<file path="config.mk">
export PLATFORM = asap7
export DESIGN_NAME = pixel_frame_reader_flat
export DESIGN_NICKNAME = d
export VERILOG_FILES = /design/src/rtl/dehaze_pkg.sv /design/src/rtl/pixel_frame_reader_if.sv /design/src/rtl/raster_counter.sv /design/src/rtl/pixel_frame_reader.sv /design/src/flat_wrapper.sv
export SDC_FILE = /design/constraint.sdc
export NUM_CORES = 1
export LEC_CHECK = 0
export ABC_AREA = 0
export BUFFER_PORTS_ARGS = -buffer_cell BUFx2_ASAP7_75t_R
export CAP_MARGIN = 20
export CORE_UTILIZATION = 53
export CORNER = BC
export CTS_CLUSTER_DIAMETER = 30
export DETAILED_ROUTE_END_ITERATION = 8
export MAX_ROUTING_LAYER = M5
export PLACE_DENSITY = 0.79
export SKIP_CTS_REPAIR_TIMING = 1
export SLEW_MARGIN = 20
export SYNTH_ARGS = -nofsm -noshare
export SYNTH_HDL_FRONTEND = slang
export SYNTH_SLANG_ARGS = --single-unit
</file>
<file path="constraint.sdc">
# times in ps, capacitances in fF
create_clock -name clk -period 250 [get_ports clk]
set_input_delay 50 -clock clk [delete_from_list [all_inputs] [get_ports clk]]
set_output_delay 50 -clock clk [all_outputs]
set_load 1 [all_outputs]
</file>
<file path="src/rtl/dehaze_pkg.sv">
// Shared constants and types for the dehaze pixel pipeline.
// Contents:
//   PIXEL_W            - width of one packed {R,G,B} pixel
//   DEFAULT_IMG_WIDTH  - default pixels per row
//   DEFAULT_IMG_HEIGHT - default rows per frame
//   reader_state_t     - state encoding of the frame reader FSM
package dehaze_pkg;

  localparam int PIXEL_W            = 24;
  localparam int DEFAULT_IMG_WIDTH  = 512;
  localparam int DEFAULT_IMG_HEIGHT = 512;

  // One pixel is fetched as three byte reads (B, G, R), then captured and
  // presented on the output until the downstream accepts it.
  typedef enum logic [2:0] {
    ST_IDLE,
    ST_FETCH_B,
    ST_FETCH_G,
    ST_FETCH_R,
    ST_CAPTURE,
    ST_OUT
  } reader_state_t;

endpackage

</file>
<file path="src/rtl/pixel_frame_reader_if.sv">
// Bus bundle between the frame reader, its byte-wide frame memory and the
// downstream pixel consumer.
// Signals:
//   mem_rd_en, mem_addr - read strobe and byte address (reader drives)
//   mem_rdata           - read data, one cycle after mem_rd_en (memory drives)
//   input_pixel         - {R,G,B} pixel, B in [7:0] (reader drives)
//   input_is_valid      - input_pixel holds a pixel (reader drives)
//   pixel_ready         - consumer accepts the pixel (consumer drives)
//   sof, eol, eof       - frame/row position flags, qualified by input_is_valid
// Modports: master = reader side, slave = memory/consumer side.
interface pixel_frame_reader_if #(
  parameter int ADDR_W = 20
);
  import dehaze_pkg::*;

  logic              mem_rd_en;
  logic [ADDR_W-1:0] mem_addr;
  logic [7:0]        mem_rdata;
  logic [PIXEL_W-1:0] input_pixel;
  logic              input_is_valid;
  logic              pixel_ready;
  logic              sof;
  logic              eol;
  logic              eof;

  modport master (
    output mem_rd_en, mem_addr, input_pixel, input_is_valid, sof, eol, eof,
    input  mem_rdata, pixel_ready
  );

  modport slave (
    input  mem_rd_en, mem_addr, input_pixel, input_is_valid, sof, eol, eof,
    output mem_rdata, pixel_ready
  );

endinterface

</file>
<file path="src/rtl/raster_counter.sv">
// Row/column position tracker for a raster-scanned frame.
// Ports:
//   clk, rst  - clock, asynchronous active-high reset
//   clear     - restart at row 0, column 0 (new frame)
//   advance   - step to the next pixel position
//   sof       - current position is row 0, column 0
//   eol       - current position is the last column of a row
//   eof       - current position is the last pixel of the frame
module raster_counter
  import dehaze_pkg::*;
#(
  parameter int WIDTH  = DEFAULT_IMG_WIDTH,
  parameter int HEIGHT = DEFAULT_IMG_HEIGHT
) (
  input  logic clk,
  input  logic rst,
  input  logic clear,
  input  logic advance,
  output logic sof,
  output logic eol,
  output logic eof
);

  localparam int COL_W = (WIDTH  > 1) ? $clog2(WIDTH)  : 1;
  localparam int ROW_W = (HEIGHT > 1) ? $clog2(HEIGHT) : 1;
  localparam logic [COL_W-1:0] LAST_COL = COL_W'(WIDTH - 1);
  localparam logic [ROW_W-1:0] LAST_ROW = ROW_W'(HEIGHT - 1);

  logic [COL_W-1:0] col;
  logic [ROW_W-1:0] row;

  // Column steps every accepted pixel and wraps at the row end, carrying
  // into the row counter; the row wraps after the last row of the frame.
  always_ff @(posedge clk or posedge rst) begin
    if (rst) begin
      col <= '0;
      row <= '0;
    end else if (clear) begin
      col <= '0;
      row <= '0;
    end else if (advance) begin
      if (eol) begin
        col <= '0;
        row <= (row == LAST_ROW) ? '0 : row + ROW_W'(1);
      end else begin
        col <= col + COL_W'(1);
      end
    end
  end

  assign sof = (row == '0) && (col == '0);
  assign eol = (col == LAST_COL);
  assign eof = eol && (row == LAST_ROW);

endmodule

</file>
<file path="src/rtl/pixel_frame_reader.sv">
// Reads a frame of 24-bit BGR pixels from a byte-wide memory (BMP pixel
// data, kept in memory order) and streams them out with a valid/ready
// handshake and sof/eol/eof position flags.
// Ports:
//   clk, rst   - clock, asynchronous active-high reset
//   start      - one-cycle request to begin a frame (ignored while busy)
//   abort      - drop the current frame and return to idle
//   base_addr  - byte address of the first pixel byte
//   bus        - memory read port and pixel output stream (master side)
//   busy       - a frame is in progress
//   frame_done - one-cycle pulse after the last pixel is accepted
module pixel_frame_reader
  import dehaze_pkg::*;
#(
  parameter int IMG_WIDTH  = DEFAULT_IMG_WIDTH,
  parameter int IMG_HEIGHT = DEFAULT_IMG_HEIGHT,
  parameter int ADDR_W     = 20
) (
  input  logic              clk,
  input  logic              rst,
  input  logic              start,
  input  logic              abort,
  input  logic [ADDR_W-1:0] base_addr,
  pixel_frame_reader_if.master bus,
  output logic              busy,
  output logic              frame_done
);

  reader_state_t      state_q;
  reader_state_t      state_d;
  logic [ADDR_W-1:0]  addr_q;
  logic [7:0]         b_q;
  logic [7:0]         g_q;
  logic [PIXEL_W-1:0] pixel_q;
  logic               valid_q;
  logic               done_q;
  logic               handshake;
  logic               start_frame;
  logic               advance;
  logic               sof_pos;
  logic               eol_pos;
  logic               eof_pos;

  // valid_q is only ever high in ST_OUT, so it alone qualifies the handshake.
  // abort overrides both starting a frame and accepting a pixel.
  assign handshake   = valid_q && bus.pixel_ready;
  assign start_frame = (state_q == ST_IDLE) && start && !abort;
  assign advance     = handshake && !abort;

  raster_counter #(
    .WIDTH  (IMG_WIDTH),
    .HEIGHT (IMG_HEIGHT)
  ) u_raster (
    .clk     (clk),
    .rst     (rst),
    .clear   (start_frame),
    .advance (advance),
    .sof     (sof_pos),
    .eol     (eol_pos),
    .eof     (eof_pos)
  );

  // State register.
  always_ff @(posedge clk or posedge rst) begin
    if (rst) begin
      state_q <= ST_IDLE;
    end else begin
      state_q <= state_d;
    end
  end

  // Next-state logic and the memory read port. The three fetch states issue
  // B, G, R reads back to back; the byte for each read arrives one state
  // later, which is why CAPTURE exists to collect the R byte.
  always_comb begin
    state_d       = state_q;
    bus.mem_rd_en = 1'b0;
    bus.mem_addr  = '0;
    case (state_q)
      ST_IDLE: begin
        if (start_frame) state_d = ST_FETCH_B;
      end
      ST_FETCH_B: begin
        bus.mem_rd_en = 1'b1;
        bus.mem_addr  = addr_q;
        state_d       = ST_FETCH_G;
      end
      ST_FETCH_G: begin
        bus.mem_rd_en = 1'b1;
        bus.mem_addr  = addr_q + ADDR_W'(1);
        state_d       = ST_FETCH_R;
      end
      ST_FETCH_R: begin
        bus.mem_rd_en = 1'b1;
        bus.mem_addr  = addr_q + ADDR_W'(2);
        state_d       = ST_CAPTURE;
      end
      ST_CAPTURE: begin
        state_d = ST_OUT;
      end
      ST_OUT: begin
        if (handshake) state_d = eof_pos ? ST_IDLE : ST_FETCH_B;
      end
      default: begin
        state_d = ST_IDLE;
      end
    endcase
    if (abort) state_d = ST_IDLE;
  end

  // Datapath: pixel address, byte capture, output pixel and completion pulse.
  // The output pixel register keeps its value after a handshake so that the
  // consumer sees a stable bus; only valid drops.
  always_ff @(posedge clk or posedge rst) begin
    if (rst) begin
      addr_q  <= '0;
      b_q     <= '0;
      g_q     <= '0;
      pixel_q <= '0;
      valid_q <= 1'b0;
      done_q  <= 1'b0;
    end else begin
      if (start_frame) begin
        addr_q <= base_addr;
      end else if (advance) begin
        addr_q <= addr_q + ADDR_W'(3);
      end

      if (state_q == ST_FETCH_G) b_q <= bus.mem_rdata;
      if (state_q == ST_FETCH_R) g_q <= bus.mem_rdata;

      if (abort) begin
        valid_q <= 1'b0;
      end else if (state_q == ST_CAPTURE) begin
        pixel_q <= {bus.mem_rdata, g_q, b_q};
        valid_q <= 1'b1;
      end else if (handshake) begin
        valid_q <= 1'b0;
      end

      done_q <= advance && eof_pos;
    end
  end

  // Position flags are meaningful only alongside a valid pixel, which also
  // keeps them low out of reset while the counters sit at row 0, column 0.
  assign bus.input_pixel    = pixel_q;
  assign bus.input_is_valid = valid_q;
  assign bus.sof            = sof_pos && valid_q;
  assign bus.eol            = eol_pos && valid_q;
  assign bus.eof            = eof_pos && valid_q;
  assign busy               = (state_q != ST_IDLE);
  assign frame_done         = done_q;

endmodule

</file>
<file path="src/flat_wrapper.sv">
// flat-port wrapper written by rule: the top's interface ports become plain ports
module pixel_frame_reader_flat import dehaze_pkg::*;
#(
  parameter int IMG_WIDTH  = DEFAULT_IMG_WIDTH,
  parameter int IMG_HEIGHT = DEFAULT_IMG_HEIGHT,
  parameter int ADDR_W     = 20
)
  (clk, rst, start, abort, base_addr, busy, frame_done, bus_mem_rd_en, bus_mem_addr, bus_input_pixel, bus_input_is_valid, bus_sof, bus_eol, bus_eof, bus_mem_rdata, bus_pixel_ready);
  pixel_frame_reader_if #(.ADDR_W(ADDR_W)) bus_i ();
  input  logic clk;
  input  logic rst;
  input  logic start;
  input  logic abort;
  input  logic [ADDR_W-1:0] base_addr;
  output logic busy;
  output logic frame_done;
  output wire logic [$bits(bus_i.mem_rd_en)-1:0] bus_mem_rd_en;
  output wire logic [$bits(bus_i.mem_addr)-1:0] bus_mem_addr;
  output wire logic [$bits(bus_i.input_pixel)-1:0] bus_input_pixel;
  output wire logic [$bits(bus_i.input_is_valid)-1:0] bus_input_is_valid;
  output wire logic [$bits(bus_i.sof)-1:0] bus_sof;
  output wire logic [$bits(bus_i.eol)-1:0] bus_eol;
  output wire logic [$bits(bus_i.eof)-1:0] bus_eof;
  input wire logic [$bits(bus_i.mem_rdata)-1:0] bus_mem_rdata;
  input wire logic [$bits(bus_i.pixel_ready)-1:0] bus_pixel_ready;
  assign bus_mem_rd_en = bus_i.mem_rd_en;
  assign bus_mem_addr = bus_i.mem_addr;
  assign bus_input_pixel = bus_i.input_pixel;
  assign bus_input_is_valid = bus_i.input_is_valid;
  assign bus_sof = bus_i.sof;
  assign bus_eol = bus_i.eol;
  assign bus_eof = bus_i.eof;
  assign bus_i.mem_rdata = bus_mem_rdata;
  assign bus_i.pixel_ready = bus_pixel_ready;
  pixel_frame_reader #(.IMG_WIDTH(IMG_WIDTH), .IMG_HEIGHT(IMG_HEIGHT), .ADDR_W(ADDR_W)) u_core (.clk(clk), .rst(rst), .start(start), .abort(abort), .base_addr(base_addr), .bus(bus_i), .busy(busy), .frame_done(frame_done));
endmodule
</file>
## Word level (Yosys, flattened, before mapping)

Index checks and enable logic that the tools add are counted.
W data, S select, Z words.

| word-level totals | value |
|---|---|
| bits in registers | 83 |
| input bits | 33 |

| operators by class | value |
|---|---|
| add/sub/neg operators | 5 |
| equal/unequal tests | 9 |
| muxes and demuxes | 19 |
| bitwise operators | 1 |
| reduce and logical (&&, ||, !) cells | 22 |

Operators with widths:

| cell | count |
|---|---|
| $mux W9 | 7 |
| $pmux W20 S3 | 1 |
| $add A20 B2 Y20 const B | 2 |
| $mux W20 | 2 |
| $add A20 B1 Y20 const B | 1 |
| $add A9 B1 Y9 const B | 2 |
| $eq A9 B9 Y1 const B | 2 |
| $logic_not A9 Y1 | 2 |
| $pmux W3 S6 | 1 |
| $logic_and A1 B1 Y1 | 10 |
| $mux W3 | 3 |
| $eq A3 B2 Y1 const B | 2 |
| $eq A3 B3 Y1 const B | 2 |
| $ne A3 B2 Y1 const B | 2 |
| $reduce_and A2 Y1 | 3 |
| $reduce_bool A3 Y1 | 2 |
| $mux W1 | 5 |
| $reduce_bool A2 Y1 | 2 |
| $eq A3 B1 Y1 const B | 1 |
| $logic_not A3 Y1 | 1 |
| $reduce_or A3 Y1 | 1 |
| $logic_not A1 Y1 | 1 |
| $not A1 Y1 | 1 |

## Longest topological paths before layout

Gate-level depths: netlist of run 1.

| logic depth | value |
|---|---|
| depth in word-level cells | 6 |
| gate-level depth with buffers | 7 |
| mapped depth without buffers | 5 |

## Hierarchy

From an unflattened synthesis of run 1, not the netlist that was laid out.

| second synthesis, totals | value |
|---|---|
| cells, all modules | 531 |
| area total of the unflattened synthesis | 72.710 µm² |

By module, submodules not included:

| module | times used | cells an instance | area each (µm²) | seq. area each (µm²) |
|---|---|---|---|---|
| pixel_frame_reader | 1 | 436 | 58.247 | 24.640 |
| raster_counter | 1 | 95 | 14.463 | 6.823 |

## Worst setup path after synthesis of run 1

No wires, ideal clock.

| timing path | value |
|---|---|
| path type | register to output |
| start point | register u_core.addr_q[10] |
| end point | output bus_mem_addr[19] |
| arrival time | 197.6 ps |
| setup slack | 2.4 ps |
| cell stages (with the launch flop) | 7 |
| buffers on the path | 1 |
| cells stage by stage | DFFASRHQNx1 > BUFx2 > OR4x1 > OR4x1 > OR3x1 > AO32x1 > OA21x2 |

| between the ends | value |
|---|---|
| longest elaborated chain between the ends | 2 |
| elaborated cells on any way between the ends | 3 |
| those cells by class | add/sub: 2; mux: 1 |

Ends and longest elaborated chain:

| what | RTL line | source |
|---|---|---|
| start: declaration | pixel_frame_reader.sv:31 | `logic [ADDR_W-1:0] addr_q;` |
| start signal: assignment | pixel_frame_reader.sv:124 | `addr_q <= base_addr;` |
| start signal: assignment | pixel_frame_reader.sv:126 | `addr_q <= addr_q + ADDR_W'(3);` |
| $add A20 B2 Y20 / $add A20 B1 Y20 (equally long branches) | pixel_frame_reader.sv:95, pixel_frame_reader.sv:90 |  |
| $pmux W20 S3 * | pixel_frame_reader.sv:79 | `case (state_q)` |
| end: declaration | flat_wrapper.sv:18 | `output wire logic [$bits(bus_i.mem_addr)-1:0] bus_mem_addr;` |

Every way passes the cells marked *; elsewhere a longest branch is shown, timed or not.

## Final worst setup path of run 1

| timing path | value |
|---|---|
| start point | register u_core.addr_q[8] |
| end point | output bus_mem_addr[19] |

Same word-level chain as after synthesis.

==> flow_metrics.env, run 1 <==
export IMPL_netlist_instances=540
export IMPL_die_y_microns=13.82
export IMPL_seq_area_frac_synth=0.4251
export IMPL_synthArstFlopShare=1.000
export IMPL_dr_wl_m4_microns=187
export IMPL_seq_area_sq_um=31.46
export IMPL_critPathLaunchType="flip-flop"
export IMPL_crit_type="reg2out"
export IMPL_rsz0062_at_grt="true"
export IMPL_cts_tree="done"
export IMPL_clock_latency_ps=50
export IMPL_pre_cts_slack_ps=0.2955
export IMPL_slowest_delay_ps=57
export IMPL_fin_crit_ps=297.4
export IMPL_path_clk_slew_ps=21
export IMPL_die_area_sq_um=190.9
export IMPL_rr_worst_depth=7
export IMPL_timing_rr_end="u_core.addr_q[19]"
export IMPL_crit_top_cell="OR4x1"
export IMPL_wl_microns=1653
export IMPL_n_antenna_cell=0
export IMPL_hold_violations=0
export IMPL_arrival_ps=247
export IMPL_start_util=0.5416
export IMPL_finalCritPeriodShare=1.190
export IMPL_grt_overflow=0
export IMPL_synth_distinct_cells=37
export IMPL_p_total_w=0.002076
export IMPL_yosysWarnings=1
export IMPL_portBuffers=83
export IMPL_cp_cell_sequence="OR4x1, OR4x1, OR3x1, AO32x1, OA21x2, BUFx3"
export IMPL_drt_pass1_iter_count=4
export IMPL_ir_drop_mv=8.263
export IMPL_multi_input_area_sq_um=38.08
export IMPL_p_per_area_nw_per_um2=22100
export IMPL_ant_nets=0
export IMPL_syn_cell_area_sq_um=74.02
export IMPL_grt_pass1_vias=5370
export IMPL_syn_area_per_cell_sq_um=0.1371
export IMPL_crit_path_top_delay_cell="DFFASRHQNx1"
export IMPL_drt_initial_drc_count=108
export IMPL_cts_sinks=83
export IMPL_r2r_slack_ps=2
export IMPL_rr_startpoint="u_core.addr_q[7]"
export IMPL_status="complete, but fails checks"
export IMPL_critPathCaptureType="output port"
export IMPL_cp_num_buf_inv=1
export IMPL_numCtsBuffers=9
export IMPL_slew_headroom=0.7701
export IMPL_num_rows=43
export IMPL_core_sq_um=136.7
export IMPL_synth_seq_cells=83
export IMPL_vias_per_cell=7.035
export IMPL_fin_nets=797
export IMPL_cp_max_fo=5
export IMPL_violations="negative setup slack"
export IMPL_num_vias=6008
export IMPL_maxCapViolCount=0
export IMPL_finalSetupViolations=20
export IMPL_wirelength_m2_microns=562
export IMPL_place_gp_congestion=0.7208
export IMPL_cts_root_buf="BUFx4"
export IMPL_crit_family="simple AND/OR/NAND/NOR gates"
export IMPL_areaGrowthSynthToFinish_pct=26.89
export IMPL_whs_ps=10.98
export IMPL_wire_per_inst_microns=1.936
export IMPL_track_usage=0.1372
export IMPL_grt_max_degree=41
export IMPL_setup_tns_ps=-702.8
export IMPL_drive_gt1_frac=0.4271
export IMPL_num_fill_cells=685
export IMPL_cts_max_level=3
export IMPL_cts_buffer_depth=2
export IMPL_synthFlopType="DFFASRHQNx1"
export IMPL_worst_slew_pin_slew_ps=73.57
export IMPL_die_w_microns=13.82
export IMPL_hold_path_class="in2async"
export IMPL_wl_m3_microns=838
export IMPL_grt_pass1_wl_microns=2627
export IMPL_worstPathRequired_ps=200
export IMPL_drv_slew=0
export IMPL_io_pins=84
export IMPL_setup_ws_ps=-47.39
export IMPL_drc_errors=0
export IMPL_dp_hpwl_microns=1245
export IMPL_leakage_nw=52.70
export IMPL_max_freq_mhz=3363
export IMPL_skew_ps=3.638
[stage by stage]
step,cells,util,cell area [sq um]
after global placement,815,0.6495,88.76
after detailed placement,815,0.6495,88.76
after CTS,830,0.6634,90.67
after floorplan,622,-,77.61
final,854,0.6872,93.92
after global routing,854,0.6872,93.92
[state kept, by name, indices dropped and copies added (netlist names)]
signal                     cells
u_core.bus.input_pixel        24
u_core.addr_q                 20
u_core.u_raster.col            9
u_core.u_raster.row            9
u_core.b_q                     8
u_core.g_q                     8
u_core.state_q                 3
u_core.bus.input_is_valid      1
u_core.frame_done              1
[cells in the final DEF, fill, tap and decap left out, types with 3 or more instances in the layout]
| master | instances |
|---|---|
| BUFx3 | 91 |
| DFFASRHQNx1 | 83 |
| TIEHIx1 | 83 |
| BUFx2 | 64 |
| INVx1 | 52 |
| OA21x2 | 51 |
| NAND2x1 | 46 |
| AO21x1 | 37 |
| OR3x1 | 31 |
| AND2x2 | 28 |
| OR2x2 | 23 |
| OR4x1 | 23 |
| OAI21x1 | 16 |
| AND3x1 | 14 |
| NOR2x1 | 13 |
| XOR2x2 | 12 |
| BUFx4 | 9 |
| OR5x1 | 8 |
| XNOR2x2 | 8 |
| OA211x2 | 7 |
| BUFx6f | 7 |
| AND5x1 | 5 |
| AO32x1 | 5 |
| AND4x1 | 4 |
| OR3x2 | 4 |
| NAND2x2 | 3 |
| AO22x1 | 3 |
| OAI22x1 | 3 |
| AO221x1 | 3 |
| AOI21x1 | 3 |
| BUFx4f | 3 |
[final cells by class]
type / count / area share
multi-input combinational: 369 / 0.4055
sequential: 83 / 0.3350
timing repair buffer: 165 / 0.1490
tie: 83 / 0.03865
tap: 86 / 0.02670
inverter: 53 / 0.02484
clock inverter: 6 / 0.01056
clock buffer: 9 / 0.009780
[cells in the mapped netlist, types with 4 or more instances]
library cell	instances	area, sq um
BUFx2	29	2.114
AND5x1	5	0.5832
DFFASRHQNx1	83	31.46
AND4x1	4	0.4082
XNOR2x2	8	1.283
AO21x1	38	3.324
OR5x1	8	0.9331
OR2x2	24	2.100
XOR2x2	12	1.925
AO32x1	5	0.5832
AO22x1	4	0.5249
OA21x2	51	5.205
OR3x1	32	2.799
INVx1	53	2.318
OAI21x1	16	1.866
AND2x2	29	2.537
NOR2x1	15	1.312
OA211x2	7	0.8165
AND3x1	15	1.312
NAND2x1	48	4.199
OR4x1	24	2.449
[cells by family (layout without fill, tap and decap cells)]
logic type / count (synthesis) / after routing / share of synthesized area
DFF: 83 / 83 / 0.4251
buffers and inverters: 87 / 233 / 0.06736
other: 1 / 83 / 0.0005909
AOI/OAI and AO/OA: 136 / 136 / 0.1946
xor gates and xnor gates: 22 / 22 / 0.04806
and+or+nand+nor: 211 / 211 / 0.2643
[per-layer routing]
layer	global-route usage	part of all wire	vias up
M4	0.02371	0.11	74
M3	0.2134	0.51	460
M5	0.03807	0.039	0
M7	-	0	-
M6	-	0	0
M1	-	-	2216
M2	0.2397	0.34	3258
[how the worst max path moves through the flow]
stage	startpoint	to	slack, ps	cells past startpoint
finish	u_core.addr_q[8]	bus_mem_addr[19]	-47	6
global route	u_core.addr_q[8]	bus_mem_addr[19]	-54	6
CTS	u_core.addr_q[8]	bus_mem_addr[15]	-56	7
detailed placement	u_core.addr_q[8]	bus_mem_addr[15]	0.3	7
global placement	u_core.addr_q[8]	bus_mem_addr[15]	2	7
floorplan	u_core.addr_q[10]	bus_mem_addr[19]	2	6
[where the power goes]
part | internal [W] | total [W] | switching (W)
logic | 0.000548 | 0.000995 | 0.000447
clock network | 0.000104 | 0.000298 | 0.000193
registers | 0.000675 | 0.000783 | 0.000108
Note: power is estimated with default switching activity, not from simulation.
==> run 2, diff against run 1 <==
CORE_UTILIZATION = 52   (was 53)
HOLD_SLACK_MARGIN = 12.0   (was unset)
PLACE_DENSITY = 0.78   (was 0.79)
SYNTH_HIERARCHICAL = 1   (was unset)
SYNTH_MINIMUM_KEEP_SIZE = 0   (was unset)
==> flow_metrics.env, run 2 <==
export IMPL_status="complete, but fails checks"
export IMPL_violations="negative setup slack"
export IMPL_critPathCaptureType="output port"
export IMPL_r2r_slack_ps=17
export IMPL_hp_start="bus_mem_rdata[6]"
export IMPL_stdcell_count=855
export IMPL_seq_area_frac_synth=0.4327
export IMPL_clock_latency_ps=49
export IMPL_leakage_nw=52.19
export IMPL_rr_startpoint="u_core/state_q[0]"
export IMPL_synth_top_area_cell="DFFASRHQNx1"
export IMPL_syn_cell_area_sq_um=72.71
export IMPL_max_freq_mhz=3264
export IMPL_wl_microns=1594
export IMPL_placed_cell_area_sq_um=87.06
export IMPL_p_per_area_nw_per_um2=21800
export IMPL_crit_path_end="bus_mem_addr[18]"
export IMPL_grt_pass1_vias=5169
export IMPL_netlist_instances=531
export IMPL_seq_area_sq_um=31.46
export IMPL_synthFlopType="DFFASRHQNx1"
export IMPL_pwr_share_clk=0.157
export IMPL_worstPathRequired_ps=200
export IMPL_finalSetupViolations=22
export IMPL_drive_gt1_frac=0.4343
export IMPL_grt_pass1_wl_microns=2482
export IMPL_ys_top_cells_by_area="DFFASRHQNx1, OA21x2, OR3x1"
export IMPL_setup_worst_path_start="u_core/addr_q[5]"
export IMPL_fin_nets=797
export IMPL_ir_drop_mv=9.856
export IMPL_cp_max_fo=4
export IMPL_cts_buffer_depth=2
export IMPL_synth_xor_area_share=0.04712
export IMPL_synth_simple_gate_area_frac=0.2641
export IMPL_timing_rr_end="u_core/u_raster/row[3]"
export IMPL_cts_max_level=3
export IMPL_synth_top_cells_by_count="DFFASRHQNx1, INVx1, OA21x2"
export IMPL_path_clk_slew_ps=20
export IMPL_finalCritPeriodShare=1.226
export IMPL_synth_distinct_cells=36
export IMPL_final_cell_mix="BUFx3, DFFASRHQNx1, TIEHIx1"
export IMPL_numCtsBuffers=9
export IMPL_rr_worst_depth=7
export IMPL_slowest_delay_ps=52
export IMPL_cts_root_buf="BUFx4"
export IMPL_n_antenna_cell=0
export IMPL_areaGrowthSynthToFinish_pct=27.45
export IMPL_arrival_ps=256
export IMPL_wl_m3_microns=789
export IMPL_portBuffers=83
export IMPL_synth_compound_area_frac=0.1837
export IMPL_die_area_sq_um=191.1
export IMPL_grt_overflow=0
export IMPL_maxCapViolCount=0
export IMPL_crit_type="reg2out"
export IMPL_comb_power_share=0.461
export IMPL_wirelength_m2_microns=579
export IMPL_critPathLaunchType="flip-flop"
export IMPL_die_y_microns=13.82
export IMPL_start_util=0.5320
export IMPL_switching_share=0.3425
export IMPL_internal_power_w=0.001328
export IMPL_crit_family="simple AND/OR/NAND/NOR gates"
export IMPL_yosysTopAreaCellShare=0.4327
export IMPL_final_cell_area_sq_um=92.67
export IMPL_cp_cell_sequence="OR4x1, OR3x2, OR4x1, AO32x1, OA22x2, BUFx3"
export IMPL_synthArstFlopShare=1.000
export IMPL_yosysWarnings=34
export IMPL_setup_ws_ps=-56.39
export IMPL_grt_max_degree=66
export IMPL_drt_initial_drc_count=134
export IMPL_ant_nets=0
export IMPL_die_w_microns=13.82
export IMPL_cp_depth=6
export IMPL_num_vias=5817
export IMPL_wire_per_inst_microns=1.864
export IMPL_cp_num_buf_inv=1
export IMPL_dp_cells=803
export IMPL_dr_wl_m4_microns=170
export IMPL_slew_headroom=0.6514
export IMPL_final_common_cell="BUFx3"
export IMPL_num_rows=43
export IMPL_multi_input_area_sq_um=36.19
export IMPL_dp_hpwl_microns=1156
export IMPL_switchingPower_w=0.0006921
export IMPL_track_usage=0.1300
export IMPL_drt_pass1_iter_count=4
export IMPL_synth_seq_cells=83
export IMPL_seqPwrFrac=0.382
export IMPL_io_pins=84
export IMPL_hold_violations=0
export IMPL_cts_sinks=83
export IMPL_place_gp_congestion=0.6411
export IMPL_fin_crit_ps=306.4
export IMPL_skew_ps=3.130
export IMPL_crit_top_cell="OR4x1"
export IMPL_drv_slew=0
export IMPL_largest_reg_flops=24
export IMPL_hold_path_class="in2reg"
export IMPL_synthAdderAreaFrac=0
export IMPL_synth_comb_area_leader="simple AND/OR/NAND/NOR gates"
export IMPL_cts_tree="done"
export IMPL_rsz0062_at_grt="true"
export IMPL_crit_path_top_delay_cell="DFFASRHQNx1"
export IMPL_core_sq_um=136.7
export IMPL_worst_slew_pin_slew_ps=111.6
export IMPL_syn_area_per_cell_sq_um=0.1369
export IMPL_vias_per_cell=6.804
export IMPL_drc_errors=0
export IMPL_num_fill_cells=713
export IMPL_synth_most_common_cell="DFFASRHQNx1"
==> run 2: changes by cell type in the layout (fill, tap and decap cells not counted), sizes merged, moves of 3 or more <==
cell	change
OAI22	-3
AND5	-3
NAND2	-9
XNOR2	+4
BUF	+10
OA211	-3
AO21	-12
INV	+5
NOR2	-6
OAI21	+11
AOI21	+3
AND3	+16
XOR2	-5
OR3	+7
==> run 2: worst min path at each step <==
stage / end / slack, ps / depth (start not counted)
CTS: u_core/addr_q[11] / 10 / 2
global placement: u_core/bus.input_pixel[16] / 49 / 2
global route: u_core/b_q[3] / 13 / 2
finish: u_core/g_q[6] / 16 / 2
floorplan: u_core/b_q[0] / 48 / 2
detailed placement: u_core/bus.input_pixel[20] / 49 / 2
==> run 2: power groups by stage <==
| stage | Combinational, W | Clock, W | Sequential (W) |
|---|---|---|---|
| 5_1_grt | 0.000968 | 0.000334 | 0.000781 |
| 2_1_floorplan | 0.000611 | 0 | 0.000780 |
| 3_3_place_gp | 0.000843 | 0 | 0.000781 |
| 6_report | 0.000931 | 0.000318 | 0.000772 |
| 4_1_cts | 0.000856 | 0.000319 | 0.000773 |
| 3_5_place_dp | 0.000851 | 0 | 0.000786 |
==> run 2: cells by family after synthesis <==
| kind of cell | after synthesis |
|---|---|
| compound gates | 126 |
| xor+xnor | 21 |
| buf+inv | 89 |
| flops | 83 |
| other cells | 2 |
| simple gates | 210 |
==> run 2: final cells by class <==
type | count | area share
multi-input combinational | 357 | 0.3905
sequential | 83 | 0.3395
timing repair buffer | 173 | 0.1578
tie | 83 | 0.03918
inverter | 57 | 0.02801
tap | 86 | 0.02706
clock buffer | 11 | 0.01322
clock inverter | 5 | 0.004720
==> run 2: worst register-to-register path, stage delays in order, from the launching register on <==
cell         delay, ps
DFFASRHQNx1         58
BUFx3               22
NAND2x2              8
BUFx6f              14
OR4x1               30
INVx1               11
INVx1               37
OA211x2             50
==> run 2: per-layer routing <==
layer | vias up | GRT usage | part of all wire
M7 | - | - | 0
M4 | 63 | 0.02556 | 0.11
M2 | 3148 | 0.2323 | 0.36
M6 | 0 | - | 0
M5 | 0 | 0.03872 | 0.035
M3 | 426 | 0.1937 | 0.49
M1 | 2180 | - | -
==> run 2: through the flow <==
stage / setup slack (ps) / hold slack (ps) / utilization / total power [W] / setup TNS, ps
3_5_place_dp: -3.636 / 49.00 / 0.6370 / 0.001637 / -6.149
3_3_place_gp: -1.123 / 49.01 / 0.6370 / 0.001624 / -1.123
5_1_grt: -60.17 / 12.79 / 0.6780 / 0.002082 / -941.7
2_1_floorplan: 0.9425 / 48.44 / - / 0.001391 / 0
6_report: -56.39 / 15.87 / 0.6780 / 0.002021 / -807.9
4_1_cts: -59.94 / 9.660 / 0.6491 / 0.001947 / -864.4
==> run 3, diff against run 2 <==
RECOVER_POWER = 25   (was unset)
==> flow_metrics.env, run 3 (synthesis results as in run 2) <==
export IMPL_drive_gt1_frac=0.4330
export IMPL_cts_buffer_depth=2
export IMPL_setup_tns_ps=-808.7
export IMPL_crit_type="reg2out"
export IMPL_cp_max_fo=4
export IMPL_final_cell_mix="BUFx3, DFFASRHQNx1, TIEHIx1"
export IMPL_num_rows=43
export IMPL_violations="negative setup slack"
export IMPL_leakage_nw=52.09
export IMPL_ant_nets=0
export IMPL_seq_area_sq_um=31.46
export IMPL_p_total_w=0.002020
export IMPL_wl_microns=1593
export IMPL_vias_per_cell=6.798
export IMPL_num_vias=5812
export IMPL_r2r_slack_ps=17
export IMPL_status="complete, but fails checks"
export IMPL_rr_worst_depth=7
export IMPL_hold_path_class="in2reg"
export IMPL_cts_max_level=3
export IMPL_finish_utilization=0.6774
export IMPL_crit_path_end="bus_mem_addr[18]"
export IMPL_worstPathRequired_ps=200
export IMPL_comb_power_share=0.460
export IMPL_critPathCaptureType="output port"
export IMPL_seqPwrFrac=0.382
export IMPL_portBuffers=83
export IMPL_drt_pass1_iter_count=4
export IMPL_cts_tree="done"
export IMPL_whs_ps=15.87
export IMPL_drc_errors=0
export IMPL_slew_headroom=0.3114
export IMPL_critPathLaunchType="flip-flop"
export IMPL_switchingPower_w=0.0006917
export IMPL_track_usage=0.1300
export IMPL_drv_slew=0
export IMPL_setup_worst_path_start="u_core/addr_q[5]"
export IMPL_grt_pass1_vias=5169
export IMPL_maxCapViolCount=0
export IMPL_rr_startpoint="u_core/state_q[0]"
export IMPL_rsz0062_at_grt="true"
export IMPL_die_w_microns=13.82
export IMPL_grt_max_degree=66
export IMPL_internal_power_w=0.001329
export IMPL_cts_sinks=83
export IMPL_dp_hpwl_microns=1156
export IMPL_timing_rr_end="u_core/u_raster/row[3]"
export IMPL_grt_overflow=0
export IMPL_fin_crit_ps=306.4
export IMPL_grt_pass1_wl_microns=2482
export IMPL_worst_slew_pin_slew_ps=220.4
export IMPL_numCtsBuffers=9
export IMPL_place_gp_congestion=0.6411
export IMPL_finalCritPeriodShare=1.226
export IMPL_die_area_sq_um=191.1
export IMPL_areaGrowthSynthToFinish_pct=27.33
export IMPL_wire_per_inst_microns=1.863
export IMPL_core_sq_um=136.7
export IMPL_p_per_area_nw_per_um2=21820
export IMPL_start_util=0.5320
export IMPL_drt_initial_drc_count=134
export IMPL_final_common_cell="BUFx3"
export IMPL_skew_ps=3.130
export IMPL_cts_root_buf="BUFx4"
export IMPL_multi_input_area_sq_um=36.19
export IMPL_switching_share=0.3424
export IMPL_clock_latency_ps=49
export IMPL_arrival_ps=256
export IMPL_finalSetupViolations=22
export IMPL_io_pins=84
export IMPL_num_fill_cells=715
export IMPL_largest_reg_flops=24
export IMPL_fin_nets=797
export IMPL_n_antenna_cell=0
export IMPL_setup_ws_ps=-56.41
export IMPL_hold_violations=0
export IMPL_max_freq_mhz=3264
export IMPL_pwr_share_clk=0.157
export IMPL_path_clk_slew_ps=20
export IMPL_ir_drop_mv=9.860
export IMPL_die_y_microns=13.82
==> run 3: metrics by stage <==
| stage | setup slack (ps) | instances | instance area [sq um] |
|---|---|---|---|
| 2_1_floorplan | 0.9425 | 612 | 76.27 |
| 3_3_place_gp | -1.123 | 803 | 87.06 |
| 3_5_place_dp | -3.636 | 803 | 87.06 |
| 4_1_cts | -59.94 | 819 | 88.72 |
| 5_1_grt | -60.17 | 855 | 92.58 |
| 6_report | -56.41 | 855 | 92.58 |
==> run 3: power by group through the flow <==
stage	combinational [W]	sequential, W	clock, W
3_3_place_gp	0.000843	0.000781	0
3_5_place_dp	0.000851	0.000786	0
4_1_cts	0.000856	0.000773	0.000319
2_1_floorplan	0.000611	0.000780	0
6_report	0.000930	0.000772	0.000318
5_1_grt	0.000967	0.000782	0.000334
==> run 3: per-layer routing <==
| layer | wire (microns) | part of all wire | global-route usage | up-vias |
|---|---|---|---|---|
| M7 | 0 | 0 | - | - |
| M6 | 0 | 0 | - | 0 |
| M5 | 55 | 0.035 | 0.03872 | 0 |
| M4 | 170 | 0.11 | 0.02556 | 63 |
| M3 | 789 | 0.50 | 0.1937 | 426 |
| M2 | 578 | 0.36 | 0.2323 | 3143 |
| M1 | - | - | - | 2180 |
==> run 3: worst max-delay path: stages (launching register included) <==
cell,delay (ps)
DFFASRHQNx1,52
OR4x1,36
OR3x2,26
OR4x1,31
AO32x1,28
OA22x2,21
BUFx3,12
==> run 3: worst min path at each step <==
| stage | start | endpoint | cells after the start |
|---|---|---|---|
| 2_1_floorplan | u_core/b_q[0] | u_core/b_q[0] | 2 |
| 3_3_place_gp | u_core/bus.input_pixel[16] | u_core/bus.input_pixel[16] | 2 |
| 3_5_place_dp | u_core/bus.input_pixel[20] | u_core/bus.input_pixel[20] | 2 |
| 4_1_cts | base_addr[11] | u_core/addr_q[11] | 2 |
| 5_1_grt | bus_mem_rdata[3] | u_core/b_q[3] | 2 |
| 6_report | bus_mem_rdata[6] | u_core/g_q[6] | 2 |
==> run 3: cell type report <==
cell class,count,share of cell area
tap,86,0.02709
clock buffer,11,0.01323
timing repair buffer,173,0.1572
inverter,57,0.02787
tie,83,0.03921
sequential,83,0.3398
clock inverter,5,0.004724
multi-input combinational,357,0.3909
